### config.mk
export PLATFORM = ihp-sg13g2
export DESIGN_NAME = fetch_unit
export DESIGN_NICKNAME = d
export VERILOG_FILES = /design/src/rtl/fetch_unit_pkg.sv /design/src/rtl/fetch_fifo.sv /design/src/rtl/fetch_unit.sv
export SDC_FILE = /design/constraint.sdc
export NUM_CORES = 1
export LEC_CHECK = 0
export BUFFER_PORTS_ARGS = -buffer_cell sg13g2_buf_2
export CAP_MARGIN = 20
export CORE_MARGIN = 24
export CORE_UTILIZATION = 52
export DETAILED_ROUTE_END_ITERATION = 8
export PLACE_DENSITY_LB_ADDON = 0.15
export SYNTH_ARGS = -nofsm -noshare
export SYNTH_HDL_FRONTEND = slang
export SYNTH_SLANG_ARGS = --single-unit
export TNS_END_PERCENT = 50
### constraint.sdc
create_clock -name clk -period 1.7 [get_ports clk]
set_input_delay 0.51 -clock clk [delete_from_list [all_inputs] [get_ports clk]]
set_output_delay 0.51 -clock clk [all_outputs]
set_load 0.005 [all_outputs]
### src/rtl/fetch_unit_pkg.sv
`default_nettype none
// ============================================================================
// Module   : fetch_unit_pkg
// Purpose  : Shared pipeline definitions: datapath width, NOP encoding and
//            the instruction-fetch FSM state encoding.
// Revision : 1.0 - initial release
// ============================================================================
package fetch_unit_pkg;

  localparam int          c_XLEN = 32;
  localparam logic [31:0] c_NOP  = 32'h0000_0013;

  typedef enum logic [1:0] {
    ST_BOOT  = 2'd0,
    ST_FETCH = 2'd1,
    ST_DRAIN = 2'd2
  } fetch_state_t;

endpackage
`default_nettype wire

### src/rtl/fetch_fifo.sv
`default_nettype none
// ============================================================================
// Module   : fetch_fifo
// Purpose  : Synchronous instruction buffer with push, pop, clear and an
//            occupancy count; the head word is read combinationally.
// Revision : 1.0 - initial release
// ============================================================================
module fetch_fifo #(
  parameter int               DEPTH      = 4,
  parameter int               WIDTH      = 32,
  parameter logic [WIDTH-1:0] RESET_DATA = '0
) (
  input  logic                     clk,
  input  logic                     rst,
  input  logic                     i_clear,
  input  logic                     i_push,
  input  logic [WIDTH-1:0]         i_push_data,
  input  logic                     i_pop,
  output logic [WIDTH-1:0]         o_head,
  output logic [$clog2(DEPTH):0]   o_count
);

  localparam int AW = $clog2(DEPTH);

  logic [WIDTH-1:0] r_mem [DEPTH];
  logic [AW-1:0]    r_rd_ptr;
  logic [AW-1:0]    r_wr_ptr;
  logic [AW:0]      r_count;

  // Storage and pointers; clear wins over push/pop, pointers wrap naturally
  always_ff @(posedge clk) begin
    if (!rst) begin
      r_rd_ptr <= '0;
      r_wr_ptr <= '0;
      r_count  <= '0;
      for (int i = 0; i < DEPTH; i++) r_mem[i] <= RESET_DATA;
    end else if (i_clear) begin
      r_rd_ptr <= '0;
      r_wr_ptr <= '0;
      r_count  <= '0;
    end else begin
      if (i_push) begin
        r_mem[r_wr_ptr] <= i_push_data;
        r_wr_ptr        <= r_wr_ptr + AW'(1);
      end
      if (i_pop) r_rd_ptr <= r_rd_ptr + AW'(1);
      case ({i_push, i_pop})
        2'b10:   r_count <= r_count + (AW+1)'(1);
        2'b01:   r_count <= r_count - (AW+1)'(1);
        default: r_count <= r_count;
      endcase
    end
  end

  assign o_head  = r_mem[r_rd_ptr];
  assign o_count = r_count;

endmodule
`default_nettype wire

### src/rtl/fetch_unit.sv
`default_nettype none
// ============================================================================
// Module   : fetch_unit
// Purpose  : Instruction-fetch stage. Owns the PC, issues in-order word
//            requests to instruction memory, buffers responses and presents
//            {pc, instruction, valid} to IF/ID. Handles stalls and redirects.
// Options  : FETCH_PERF_EN adds perf_fetched / perf_stall_cycles counters.
// Revision : 1.0 - initial release
// ============================================================================
module fetch_unit
  import fetch_unit_pkg::*;
#(
  parameter logic [31:0] RESET_PC   = 32'h0000_0000,
  parameter int          FIFO_DEPTH = 4
) (
  input  logic              clk,
  input  logic              rst,
  input  logic              stall,
  input  logic              redirect_valid,
  input  logic [c_XLEN-1:0] redirect_pc,
  output logic              imem_req_valid,
  input  logic              imem_req_ready,
  output logic [c_XLEN-1:0] imem_req_addr,
  input  logic              imem_rsp_valid,
  input  logic [c_XLEN-1:0] imem_rsp_data,
  output logic              fetch_valid,
  output logic [c_XLEN-1:0] fetch_pc,
  output logic [c_XLEN-1:0] fetch_instruction
`ifdef FETCH_PERF_EN
  ,
  output logic [31:0]       perf_fetched,
  output logic [31:0]       perf_stall_cycles
`endif
);

  localparam int CW = $clog2(FIFO_DEPTH) + 1;

  fetch_state_t      r_state;
  fetch_state_t      w_state_nxt;
  logic [c_XLEN-1:0] r_issue_pc;
  logic [c_XLEN-1:0] r_head_pc;
  logic [CW-1:0]     r_outstanding;
  logic [CW-1:0]     r_discard_cnt;
  logic [CW-1:0]     w_count;
  logic [CW:0]       w_credit_used;
  logic [CW-1:0]     w_inflight_left;
  logic [c_XLEN-1:0] w_redirect_target;
  logic              w_req_fire;
  logic              w_rsp_fetch;
  logic              w_push;
  logic              w_pop;
  logic              w_unused_bits;

  assign w_req_fire        = imem_req_valid & imem_req_ready;
  assign w_rsp_fetch       = (r_state == ST_FETCH) & imem_rsp_valid;
  assign w_push            = w_rsp_fetch & ~redirect_valid;
  assign w_pop             = fetch_valid & ~stall & ~redirect_valid;
  assign w_credit_used     = {1'b0, r_outstanding} + {1'b0, w_count};
  // Requests still owed by memory once this cycle's response is accounted for
  assign w_inflight_left   = r_outstanding - {{(CW-1){1'b0}}, w_rsp_fetch};
  assign w_redirect_target = {redirect_pc[c_XLEN-1:2], 2'b00};
  assign w_unused_bits     = &{1'b0, redirect_pc[1:0]};

  // FSM state register
  always_ff @(posedge clk) begin
    if (!rst) r_state <= ST_BOOT;
    else      r_state <= w_state_nxt;
  end

  // FSM next state and request issue; a redirect suppresses issue this cycle
  always_comb begin
    w_state_nxt    = r_state;
    imem_req_valid = 1'b0;
    case (r_state)
      ST_BOOT: w_state_nxt = ST_FETCH;
      ST_FETCH: begin
        imem_req_valid = ~redirect_valid &
                         (w_credit_used < (CW+1)'(FIFO_DEPTH));
        if (redirect_valid && (w_inflight_left != '0)) w_state_nxt = ST_DRAIN;
      end
      ST_DRAIN: begin
        if ((r_discard_cnt == '0) ||
            (imem_rsp_valid && (r_discard_cnt == CW'(1))))
          w_state_nxt = ST_FETCH;
      end
      default: w_state_nxt = ST_BOOT;
    endcase
  end

  // Issue and head PCs; redirect restarts both at the aligned target
  always_ff @(posedge clk) begin
    if (!rst) begin
      r_issue_pc <= RESET_PC;
      r_head_pc  <= RESET_PC;
    end else if (redirect_valid) begin
      r_issue_pc <= w_redirect_target;
      r_head_pc  <= w_redirect_target;
    end else begin
      if (w_req_fire) r_issue_pc <= r_issue_pc + 32'd4;
      if (w_pop)      r_head_pc  <= r_head_pc + 32'd4;
    end
  end

  // In-flight and discard bookkeeping; a redirect hands in-flight work to discard
  always_ff @(posedge clk) begin
    if (!rst) begin
      r_outstanding <= '0;
      r_discard_cnt <= '0;
    end else begin
      if (redirect_valid) begin
        r_outstanding <= '0;
      end else begin
        case ({w_req_fire, w_rsp_fetch})
          2'b10:   r_outstanding <= r_outstanding + CW'(1);
          2'b01:   r_outstanding <= r_outstanding - CW'(1);
          default: r_outstanding <= r_outstanding;
        endcase
      end
      if (redirect_valid && (r_state == ST_FETCH))
        r_discard_cnt <= w_inflight_left;
      else if ((r_state == ST_DRAIN) && imem_rsp_valid && (r_discard_cnt != '0))
        r_discard_cnt <= r_discard_cnt - CW'(1);
    end
  end

  fetch_fifo #(
    .DEPTH      (FIFO_DEPTH),
    .WIDTH      (c_XLEN),
    .RESET_DATA (c_NOP)
  ) u_fifo (
    .clk         (clk),
    .rst         (rst),
    .i_clear     (redirect_valid),
    .i_push      (w_push),
    .i_push_data (imem_rsp_data),
    .i_pop       (w_pop),
    .o_head      (fetch_instruction),
    .o_count     (w_count)
  );

  assign imem_req_addr = r_issue_pc;
  assign fetch_valid   = (w_count != '0);
  assign fetch_pc      = r_head_pc;

`ifdef FETCH_PERF_EN
  logic [31:0] r_perf_fetched;
  logic [31:0] r_perf_stall_cycles;

  // Delivered-instruction and stalled-cycle counters, untouched by redirect
  always_ff @(posedge clk) begin
    if (!rst) begin
      r_perf_fetched      <= '0;
      r_perf_stall_cycles <= '0;
    end else begin
      if (w_pop)               r_perf_fetched      <= r_perf_fetched + 32'd1;
      if (fetch_valid & stall) r_perf_stall_cycles <= r_perf_stall_cycles + 32'd1;
    end
  end

  assign perf_fetched      = r_perf_fetched;
  assign perf_stall_cycles = r_perf_stall_cycles;
`endif

endmodule
`default_nettype wire
Word level (Yosys, flattened, before mapping):

Memory sizes are Yosys's and may differ from the RTL's. A register that Yosys moved wholly into a read port is not among the register bits.
Cells that the tools add are included.

* flip-flop bits (word level): 79
* memory bits (writable): 128
* input port bits: 70
* output and inout bits: 98
* word-level logic and storage cells: 82
* memories: 1

* add/subtract/negate cells: 11
* magnitude comparators: 1
* equality and inequality tests: 9
* mux-type cells: 22
* bitwise logic cells: 9
* reduce and logical (&&, ||, !) cells: 19

Memories
* u_fifo.r_mem: words 4, width 32, read ports 1, clocked after Yosys merged registers in 1, wr ports 4, line fetch_fifo.sv:25 `logic [WIDTH-1:0] r_mem [DEPTH];`

Operators with widths (count)
* $mux W32: 5
* $add A32 B3 Y32 const B: 2
* $reduce_or A32 Y1: 1
* $pmux W3 S2: 2
* $mux W2: 5
* $reduce_bool A2 Y1: 5
* $reduce_bool A3 Y1: 3
* $sub A3 B1 Y3 const B: 3
* $mux W1: 7
* $add A3 B1 Y3 const B: 2
* $and A1 B1 Y1: 6
* $eq A2 B1 Y1 const B: 3
* $eq A2 B2 Y1 const B: 3
* $mux W3: 2
* $pmux W2 S3: 1
* $logic_and A1 B1 Y1: 5
* $add A2 B1 Y2 const B: 2
* $add A3 B3 Y4: 1
* $lt A4 B3 Y1 const B: 1
* $eq A3 B1 Y1 const B: 1
* $logic_not A3 Y1: 1
* $not A1 Y1: 3
* $sub A3 B1 Y3: 1
* $logic_not A2 Y1: 1
* 5 further kinds: 5

Depth between registers and ports, before layout:

Gate-level depths: netlist of run 1.

* depth in word-level cells: 9
* mapped depth: 9
* mapped depth without buffers: 6

By module:

Synthesis of run 1 repeated with hierarchy kept, for this count alone.

* cells, all modules: 1083
* area, all modules: 20461.8 um^2

By module, submodules not included
* fetch_fifo: times used 1, cells each 531, area an instance 12366.9 um^2, sequential area each 6711.5 um^2
* fetch_unit: times used 1, cells each 552, area an instance 8094.9 um^2, sequential area each 3331.2 um^2

Worst setup path after synthesis of run 1:

No wires, ideal clock.

* kind: input to output
* start point: input port redirect_valid
* end point: output port imem_req_valid
* arrival time: 1.259 ns
* data required time: 1.190 ns
* path slack: -0.069 ns
* stages: 6
* path buffers: 4
* cells stage by stage: buf_2 > inv_1 > buf_2 > buf_1 > buf_1 > and4_1

* word-level cells in the longest chain between the ends: 3

RTL lines
* start: declaration: line fetch_unit.sv:19 `input logic redirect_valid,`
* $not A1 Y1: line fetch_unit.sv:77 `imem_req_valid = ~redirect_valid &`
* $and A1 B1 Y1: line fetch_unit.sv:77
* $mux W1: line fetch_unit.sv:74 `case (r_state)`
* end: declaration: line fetch_unit.sv:21 `output logic imem_req_valid,`

Every way passes these cells.

Final worst setup path of run 1:

* start point: register r_outstanding[0]
* end point: output port imem_req_valid

* word-level cells in the longest chain between the ends: 4

RTL lines
* start: declaration: line fetch_unit.sv:42 `logic [CW-1:0] r_outstanding;`
* start signal: assignment: line fetch_unit.sv:114 `2'b10: r_outstanding <= r_outstanding + CW'(1);`
* start signal: assignment: line fetch_unit.sv:115 `2'b01: r_outstanding <= r_outstanding - CW'(1);`
* start signal: assignment: line fetch_unit.sv:116 `default: r_outstanding <= r_outstanding;`
* $add A3 B3 Y4: line fetch_unit.sv:58 `assign w_credit_used = {1'b0, r_outstanding} + {1'b0, w_count};`
* $lt A4 B3 Y1: line fetch_unit.sv:78 `(w_credit_used < (CW+1)'(FIFO_DEPTH));`
* $and A1 B1 Y1: line fetch_unit.sv:77
* $mux W1: line fetch_unit.sv:74

Every way passes these cells.

==> results of run 1 <==
==> cell type report <==
class	count	area [um2]
clock buffers	34	1410
repair buffers	319	2830
flip-flops and latches	205	10000
inverters	61	332
tie cells	209	1520
fillers	1845	13000
multi-input cells	776	8560
==> flip-flops by register name (all words and copies together), names as in the netlist, named ones only <==
name / flops
u_fifo.r_rd_ptr: 2
r_outstanding: 3
fetch_pc: 30
r_state: 2
u_fifo.o_count: 3
u_fifo.r_wr_ptr: 2
u_fifo.r_mem: 128
imem_req_addr: 30
r_discard_cnt: 3
==> stage by stage <==
stage	hold slack (ps)	cells	setup TNS, ps	utilization
after floorplan	266	1361	0	-
after global placement	275	1570	0	0.617
after detailed placement	280	1570	0	0.617
after CTS	287	1604	0	0.655
after global routing	293	1604	-19.2	0.656
final	285	1604	0	0.656
==> power by group <==
group	internal, uW	switching, uW
Sequential	6640	88.2
Clock	2640	1440
Combinational	265	391
==> final timing paths <==
kind                          to                start  slack [ps]  cells past startpoint
max               imem_req_valid     r_outstanding[0]          80                      4
min          u_fifo.r_mem[2][27]  u_fifo.r_mem[2][27]         290                      2
max reg2reg         fetch_pc[21]         fetch_pc[11]         200                      6
min reg2reg  u_fifo.r_mem[2][27]  u_fifo.r_mem[2][27]         290                      2
==> per-layer routing <==
layer,share of wire,wire (um),track usage,vias to the layer above
Metal3,0.46,20400,0.161,178
Metal2,0.51,22700,0.232,4320
Metal1,-,-,-,4996
Metal4,0.025,1100,0.00133,6
Metal5,0.00086,38,0,-
==> synth_stat cells <==
master      n  area (um2)
dfrbpq_1  205       10000
o21ai_1   136        1230
nand3_1   129        1170
buf_1      67         486
a21oi_1    66         599
inv_1      61         332
nor3_1     54         490
nor2_1     53         385
nand2_1    52         377
buf_2      35         318
a21o_1     34         432
mux4_1     32        1220
nand4_1    27         294
a22oi_1    26         282
and2_1     23         209
nor2b_1    21         191
mux2_1     18         327
xnor2_1    18         261
nor4_1     15         163
and3_1     11         140
nand2b_1   11        99.8
or2_1       9        81.6
buf_4       8         116
xor2_1      8         116
a221oi_1    7         102
and4_1      6        87.1
nand3b_1    5        63.5
nor4_2      5         109
or4_1       3        43.5
nor2_2      2        21.8
or3_1       2        25.4
nand2_2     1        10.9
nor2b_2     1        12.7
nor3_2      1        16.3
tiehi       1        7.26
tielo       1        7.26
==> worst reg2reg max path: stages, from the launching register on <==
cell and delay, ps:
dfrbpq_1 230, nand3_1 190, nor4_2 400, buf_1 190, nand4_1 150, xnor2_1 130, a21oi_1 80
==> repair_timing <==
item / CTS / global route
setup endpoints to repair: 24 / 12
gates resized for setup: 8 / 4
setup buffers: 0 / 0
==> logic make-up (layout without fill, tap and decap cells) <==
family	count (synthesis)	in the layout	synth area share
buf+inv	171	414	0.0630
simple gates	431	431	0.201
compound gates	269	269	0.133
mux	50	50	0.0778
other cells	2	209	0.000730
flops	205	205	0.505
xor+xnor	26	26	0.0190
==> cells in the final DEF (no fill, tap or decap), types with 3 or more instances in the layout <==
cell | netlist | routed
a21o_1 | 34 | 34
a21oi_1 | 66 | 66
a221oi_1 | 7 | 7
a22oi_1 | 26 | 26
and2_1 | 23 | 23
and3_1 | 11 | 11
and4_1 | 6 | 6
buf_1 | 67 | 120
buf_16 | 0 | 28
buf_2 | 35 | 183
buf_4 | 8 | 9
buf_8 | 0 | 13
dfrbpq_1 | 205 | 202
dfrbpq_2 | 0 | 3
inv_1 | 61 | 61
mux2_1 | 18 | 18
mux4_1 | 32 | 32
nand2_1 | 52 | 52
nand2b_1 | 11 | 11
nand3_1 | 129 | 129
nand3b_1 | 5 | 5
nand4_1 | 27 | 27
nor2_1 | 53 | 53
nor2b_1 | 21 | 21
nor3_1 | 54 | 54
nor4_1 | 15 | 15
nor4_2 | 5 | 5
o21ai_1 | 136 | 136
or2_1 | 9 | 8
or4_1 | 3 | 3
tiehi | 1 | 205
tielo | 1 | 4
xnor2_1 | 18 | 18
xor2_1 | 8 | 8
==> impl_metrics.env, run 1 <==
export IMPL_skew_ps=10.2
export IMPL_grt_usage=0.0969
export IMPL_required_ps=1190
export IMPL_dp_hpwl_mm=35.1
export IMPL_syn_area_per_cell_um2=17.2
export IMPL_place_area_mm2=0.0232
export IMPL_grt_max_degree=9
export IMPL_drc=0
export IMPL_diodes=0
export IMPL_timing_final_crit_share=0.955
export IMPL_min_period_ps=1620
export IMPL_endpoint_kind="output pin"
export IMPL_num_nets_final=1673
export IMPL_cts_tree="built"
export IMPL_worst_slew_pin_slew_ps=430
export IMPL_setup_worst_path_class="flip-flop to output pin"
export IMPL_fin_area_mm2=0.0247
export IMPL_dieArea_mm2=0.0593
export IMPL_vias_per_cell=5.92
export IMPL_hold_path_class="flip-flop to flip-flop"
export IMPL_total_power_uw=11500
export IMPL_syn_area_mm2=0.0199
export IMPL_core_mm2=0.0377
export IMPL_grt_overflow_total=0
export IMPL_slew_viol_final=0
export IMPL_max_stage_delay_ps=240
export IMPL_final_antenna_net_count=0
export IMPL_ios=168
export IMPL_antenna_found_initial=0
export IMPL_fin_ws_ps=76.8
export IMPL_p_leak_uw=0.954
export IMPL_cap_violations=0
export IMPL_cts_sinks=205
export IMPL_clock_latency_ps=310
export IMPL_num_rows=51
export IMPL_gp_congestion=0.512
export IMPL_powerDensity_mw_per_mm2=464
export IMPL_crit_slowest_cell="dfrbpq_1"
export IMPL_clk_path_buf_depth=3
export IMPL_synthCells=1154
export IMPL_start_kind="flip-flop"
export IMPL_ys_seq_area_frac=0.505
export IMPL_pre_cts_ws_ps=27.5
export IMPL_drt_pass1_iter_count=4
export IMPL_holdBufCountCts=0
export IMPL_dr_total_vias=9500
export IMPL_drv_fanout=0
export IMPL_yosysWarnings=1
export IMPL_grt_pass1_vias=9966
export IMPL_path_clk_slew_ps=30
export IMPL_port_buffers=161
export IMPL_path_buf_inv=1
export IMPL_cts_buffers=31
export IMPL_h_tree_depth=2
export IMPL_start_util=0.528
export IMPL_status="completed"
export IMPL_die_y_um=243
export IMPL_drtIter0Drc=536
export IMPL_area_growth_pct=24.3
export IMPL_critical_path_top_delay_family="simple AND/OR/NAND/NOR gates"
export IMPL_cp_max_fo=7
export IMPL_worstPathArrival_ps=1110
export IMPL_synth_seq_cells=205
export IMPL_cp_cell_sequence="a22oi_1 > or2_2 > and4_1 > buf_2"
export IMPL_drt_total_wl_mm=44.2
export IMPL_num_tap_cells=0
export IMPL_grt_pass1_wl_mm=67.9
export IMPL_rsz0062_at_grt="yes"
export IMPL_chipWidth_um=243
export IMPL_finalHoldViolCount=0
export IMPL_finalSetupViolations=0
export IMPL_root_buffer="buf_8"
export IMPL_relSlewSlack=0.829
export IMPL_synth_cell_type_count=36
export IMPL_wl_per_cell_um=27.6
export IMPL_vdd_drop_max_v=0.00805
export IMPL_max_freq_mhz=616
export IMPL_drive_gt1_frac=0.154
Power figures use the tool's default switching activity.
==> inputs of run 2 (changes only) <==
- ABC_AREA: not set -> 1
==> run 2 against run 1 <==
- the flow now finishes with violations (negative setup slack)
- sequential power fell by 0.7%
- cell count rose by 13%
- register-to-register slack got worse by 860 ps
- setup slack got worse by 730 ps
- critical path type is now flip-flop to flip-flop
- global-route usage rose by 0.20 points
- wire length fell by 1.9%
- count of clock-buffer cells in the layout did not move
- synthesized cell count rose by 9.4%
- maximum frequency fell by 31%
- clock power barely moved
- first-iteration DRC count rose by 9.7%
==> impl_metrics.env, run 2 <==
export IMPL_status="finished, violations left"
export IMPL_violations="negative setup slack"
export IMPL_drive_gt1_frac=0.178
export IMPL_relSlewSlack=0.792
export IMPL_start_kind="flip-flop"
export IMPL_drtIter0Drc=588
export IMPL_num_nets_final=1885
export IMPL_port_buffers=161
export IMPL_diodes=0
export IMPL_final_common_cell="nand2_1"
export IMPL_ys_seq_area_frac=0.535
export IMPL_ff_latch_area_mm2=0.0101
export IMPL_setup_worst_path_class="flip-flop to flip-flop"
export IMPL_synth_seq_cells=205
export IMPL_hold_path_class="flip-flop to flip-flop"
export IMPL_syn_area_per_cell_um2=14.9
export IMPL_grt_overflow_total=0
export IMPL_core_mm2=0.0352
export IMPL_clk_path_buf_depth=3
export IMPL_grt_pass1_wl_mm=67.7
export IMPL_top_layer="Metal5"
export IMPL_cp_cell_sequence="nand2_2 > nor3_2 > nand4_1 > buf_2 > nor3_2 > nand4_1 > nor3_2 > nand4_1 > nor3_2 > nand3_1 > nor3_2 > nand3_1 > nor2_2 > buf_2 > nand2_2 > nand2b_1 > nand3_1 > a21oi_1"
export IMPL_final_cell_count_no_fill=1816
export IMPL_max_stage_delay_ps=210
export IMPL_synth_cell_type_count=27
export IMPL_ios=168
export IMPL_whs_path_depth=2
export IMPL_max_freq_mhz=424
export IMPL_skew_ps=5.23
export IMPL_holdBufCountCts=0
export IMPL_start_util=0.534
export IMPL_gp_congestion=0.526
export IMPL_vdd_drop_max_v=0.0113
export IMPL_worst_r2r_setup_slack_ps=-660
export IMPL_ff2ff_path_depth=18
export IMPL_critPathMostFrequentCell="nor3_2"
export IMPL_top_register="u_fifo.r_mem"
export IMPL_drc=0
export IMPL_fin_ws_ps=-657
export IMPL_synth_most_common_cell="nand2_1"
export IMPL_num_rows=49
export IMPL_worst_slew_pin_slew_ps=522
export IMPL_final_antenna_net_count=0
export IMPL_wl_per_cell_um=23.9
export IMPL_cts_tree="built"
export IMPL_yosysWarnings=1
export IMPL_cp_startpoint="imem_req_addr[3]"
export IMPL_cts_buffers=31
export IMPL_netlist_top_cell_by_area="dfrbpq_1"
export IMPL_min_period_ps=2360
export IMPL_powerDensity_mw_per_mm2=459
export IMPL_die_y_um=238
export IMPL_cts_sinks=205
export IMPL_drt_metal2_wl_mm=23.1
export IMPL_worstPathArrival_ps=2530
export IMPL_root_buffer="buf_8"
export IMPL_metal3_length_mm=18.7
export IMPL_endpoint_kind="flip-flop"
export IMPL_required_ps=1870
export IMPL_timing_final_crit_share=1.39
export IMPL_synth_area_leaders="dfrbpq_1, nand2_1, a21oi_1"
export IMPL_drv_fanout=0
export IMPL_multi_input_area_mm2=0.00752
export IMPL_p_leak_uw=0.795
export IMPL_chipWidth_um=238
export IMPL_hold_worst_slack_ps=289
export IMPL_finalHoldViolCount=0
export IMPL_synthCells=1263
export IMPL_rsz0062_at_grt="yes"
export IMPL_h_tree_depth=2
export IMPL_cap_violations=0
export IMPL_reg2reg_from="imem_req_addr[3]"
export IMPL_dp_cells=1752
export IMPL_crit_slowest_cell="nand4_1"
export IMPL_grt_max_degree=9
export IMPL_antenna_found_initial=0
export IMPL_finalSetupViolations=24
export IMPL_dp_hpwl_mm=34.1
export IMPL_synthFlopType="dfrbpq_1"
export IMPL_num_tap_cells=0
export IMPL_syn_area_mm2=0.0188
export IMPL_area_growth_pct=31.7
export IMPL_mostFrequentLayoutCells="nand2_1, tiehi, buf_2"
export IMPL_dieArea_mm2=0.0567
export IMPL_dr_total_vias=10100
export IMPL_slew_viol_final=0
export IMPL_largest_reg_flops=128
export IMPL_ys_top_cells_by_count="nand2_1, dfrbpq_1, a21oi_1"
export IMPL_vias_per_cell=5.57
export IMPL_route_metal4_wl_mm=1.60
export IMPL_clock_latency_ps=300
export IMPL_grt_usage=0.0989
export IMPL_drt_total_wl_mm=43.4
export IMPL_grt_pass1_vias=10200
export IMPL_fill_cells=1721
export IMPL_cp_max_fo=3
export IMPL_hp_start="u_fifo.r_mem[0][11]"
export IMPL_synth_top_area_frac=0.535
export IMPL_path_clk_slew_ps=30
export IMPL_drt_pass1_iter_count=5
[run 2: stage by stage]
step	power, uW	area [um2]	TNS (ps)	utilization	setup slack (ps)
6_report	11400	24800	-9440	0.703	-657
5_1_grt	11600	24800	-15220	0.703	-862
4_1_cts	11400	24800	-11680	0.703	-592
2_1_floorplan	7030	20300	-7360	-	-586
3_3_place_gp	7330	22800	-7880	0.648	-495
3_5_place_dp	7340	22800	-11100	0.649	-604
[run 2: kinds of logic after synthesis]
| group | share of synthesized area |
|---|---|
| AOI/OAI and AO/OA | 0.195 |
| xor gates and xnor gates | 0.00927 |
| DFF | 0.535 |
| other | 0.000773 |
| buffers and inverters | 0.0695 |
| and+or+nand+nor | 0.191 |
[run 2: worst paths after layout]
check	to
worst max register to register	imem_req_addr[29]
worst min register to register	u_fifo.r_mem[0][11]
worst min-delay path	u_fifo.r_mem[0][11]
worst max-delay path	imem_req_addr[29]
[run 2: power breakdown]
group,internal [uW],switching (uW)
clock network,2640,1420
logic,232,389
registers,6630,51.5
[run 2: final cells by class]
type                            instances  area share
Sequential cell                       205       0.406
Multi-Input combinational cell        846       0.304
Timing Repair Buffer                  393       0.142
Tie cell                              209      0.0613
Clock buffer                           34      0.0570
Inverter                              129      0.0299
[run 2: layer usage]
layer / up-vias / GRT usage
Metal5: - / 0
Metal2: 4562 / 0.253
Metal3: 271 / 0.152
Metal4: 3 / 0.00159
Metal1: 5280 / -
[run 2: critical path, delay by kind of cell, from the launching register on]
family / cells / cell delay, ps
compound gates: 1 / 70
simple gates: 15 / 1750
flops: 1 / 190
buf+inv: 2 / 230
[run 2: repair_timing]
item,in CTS,in global routing
resized for setup,40,43
hold endpoints to repair,0,0
pin swaps,6,18
setup buffers,56,19
setup endpoints to repair,47,71
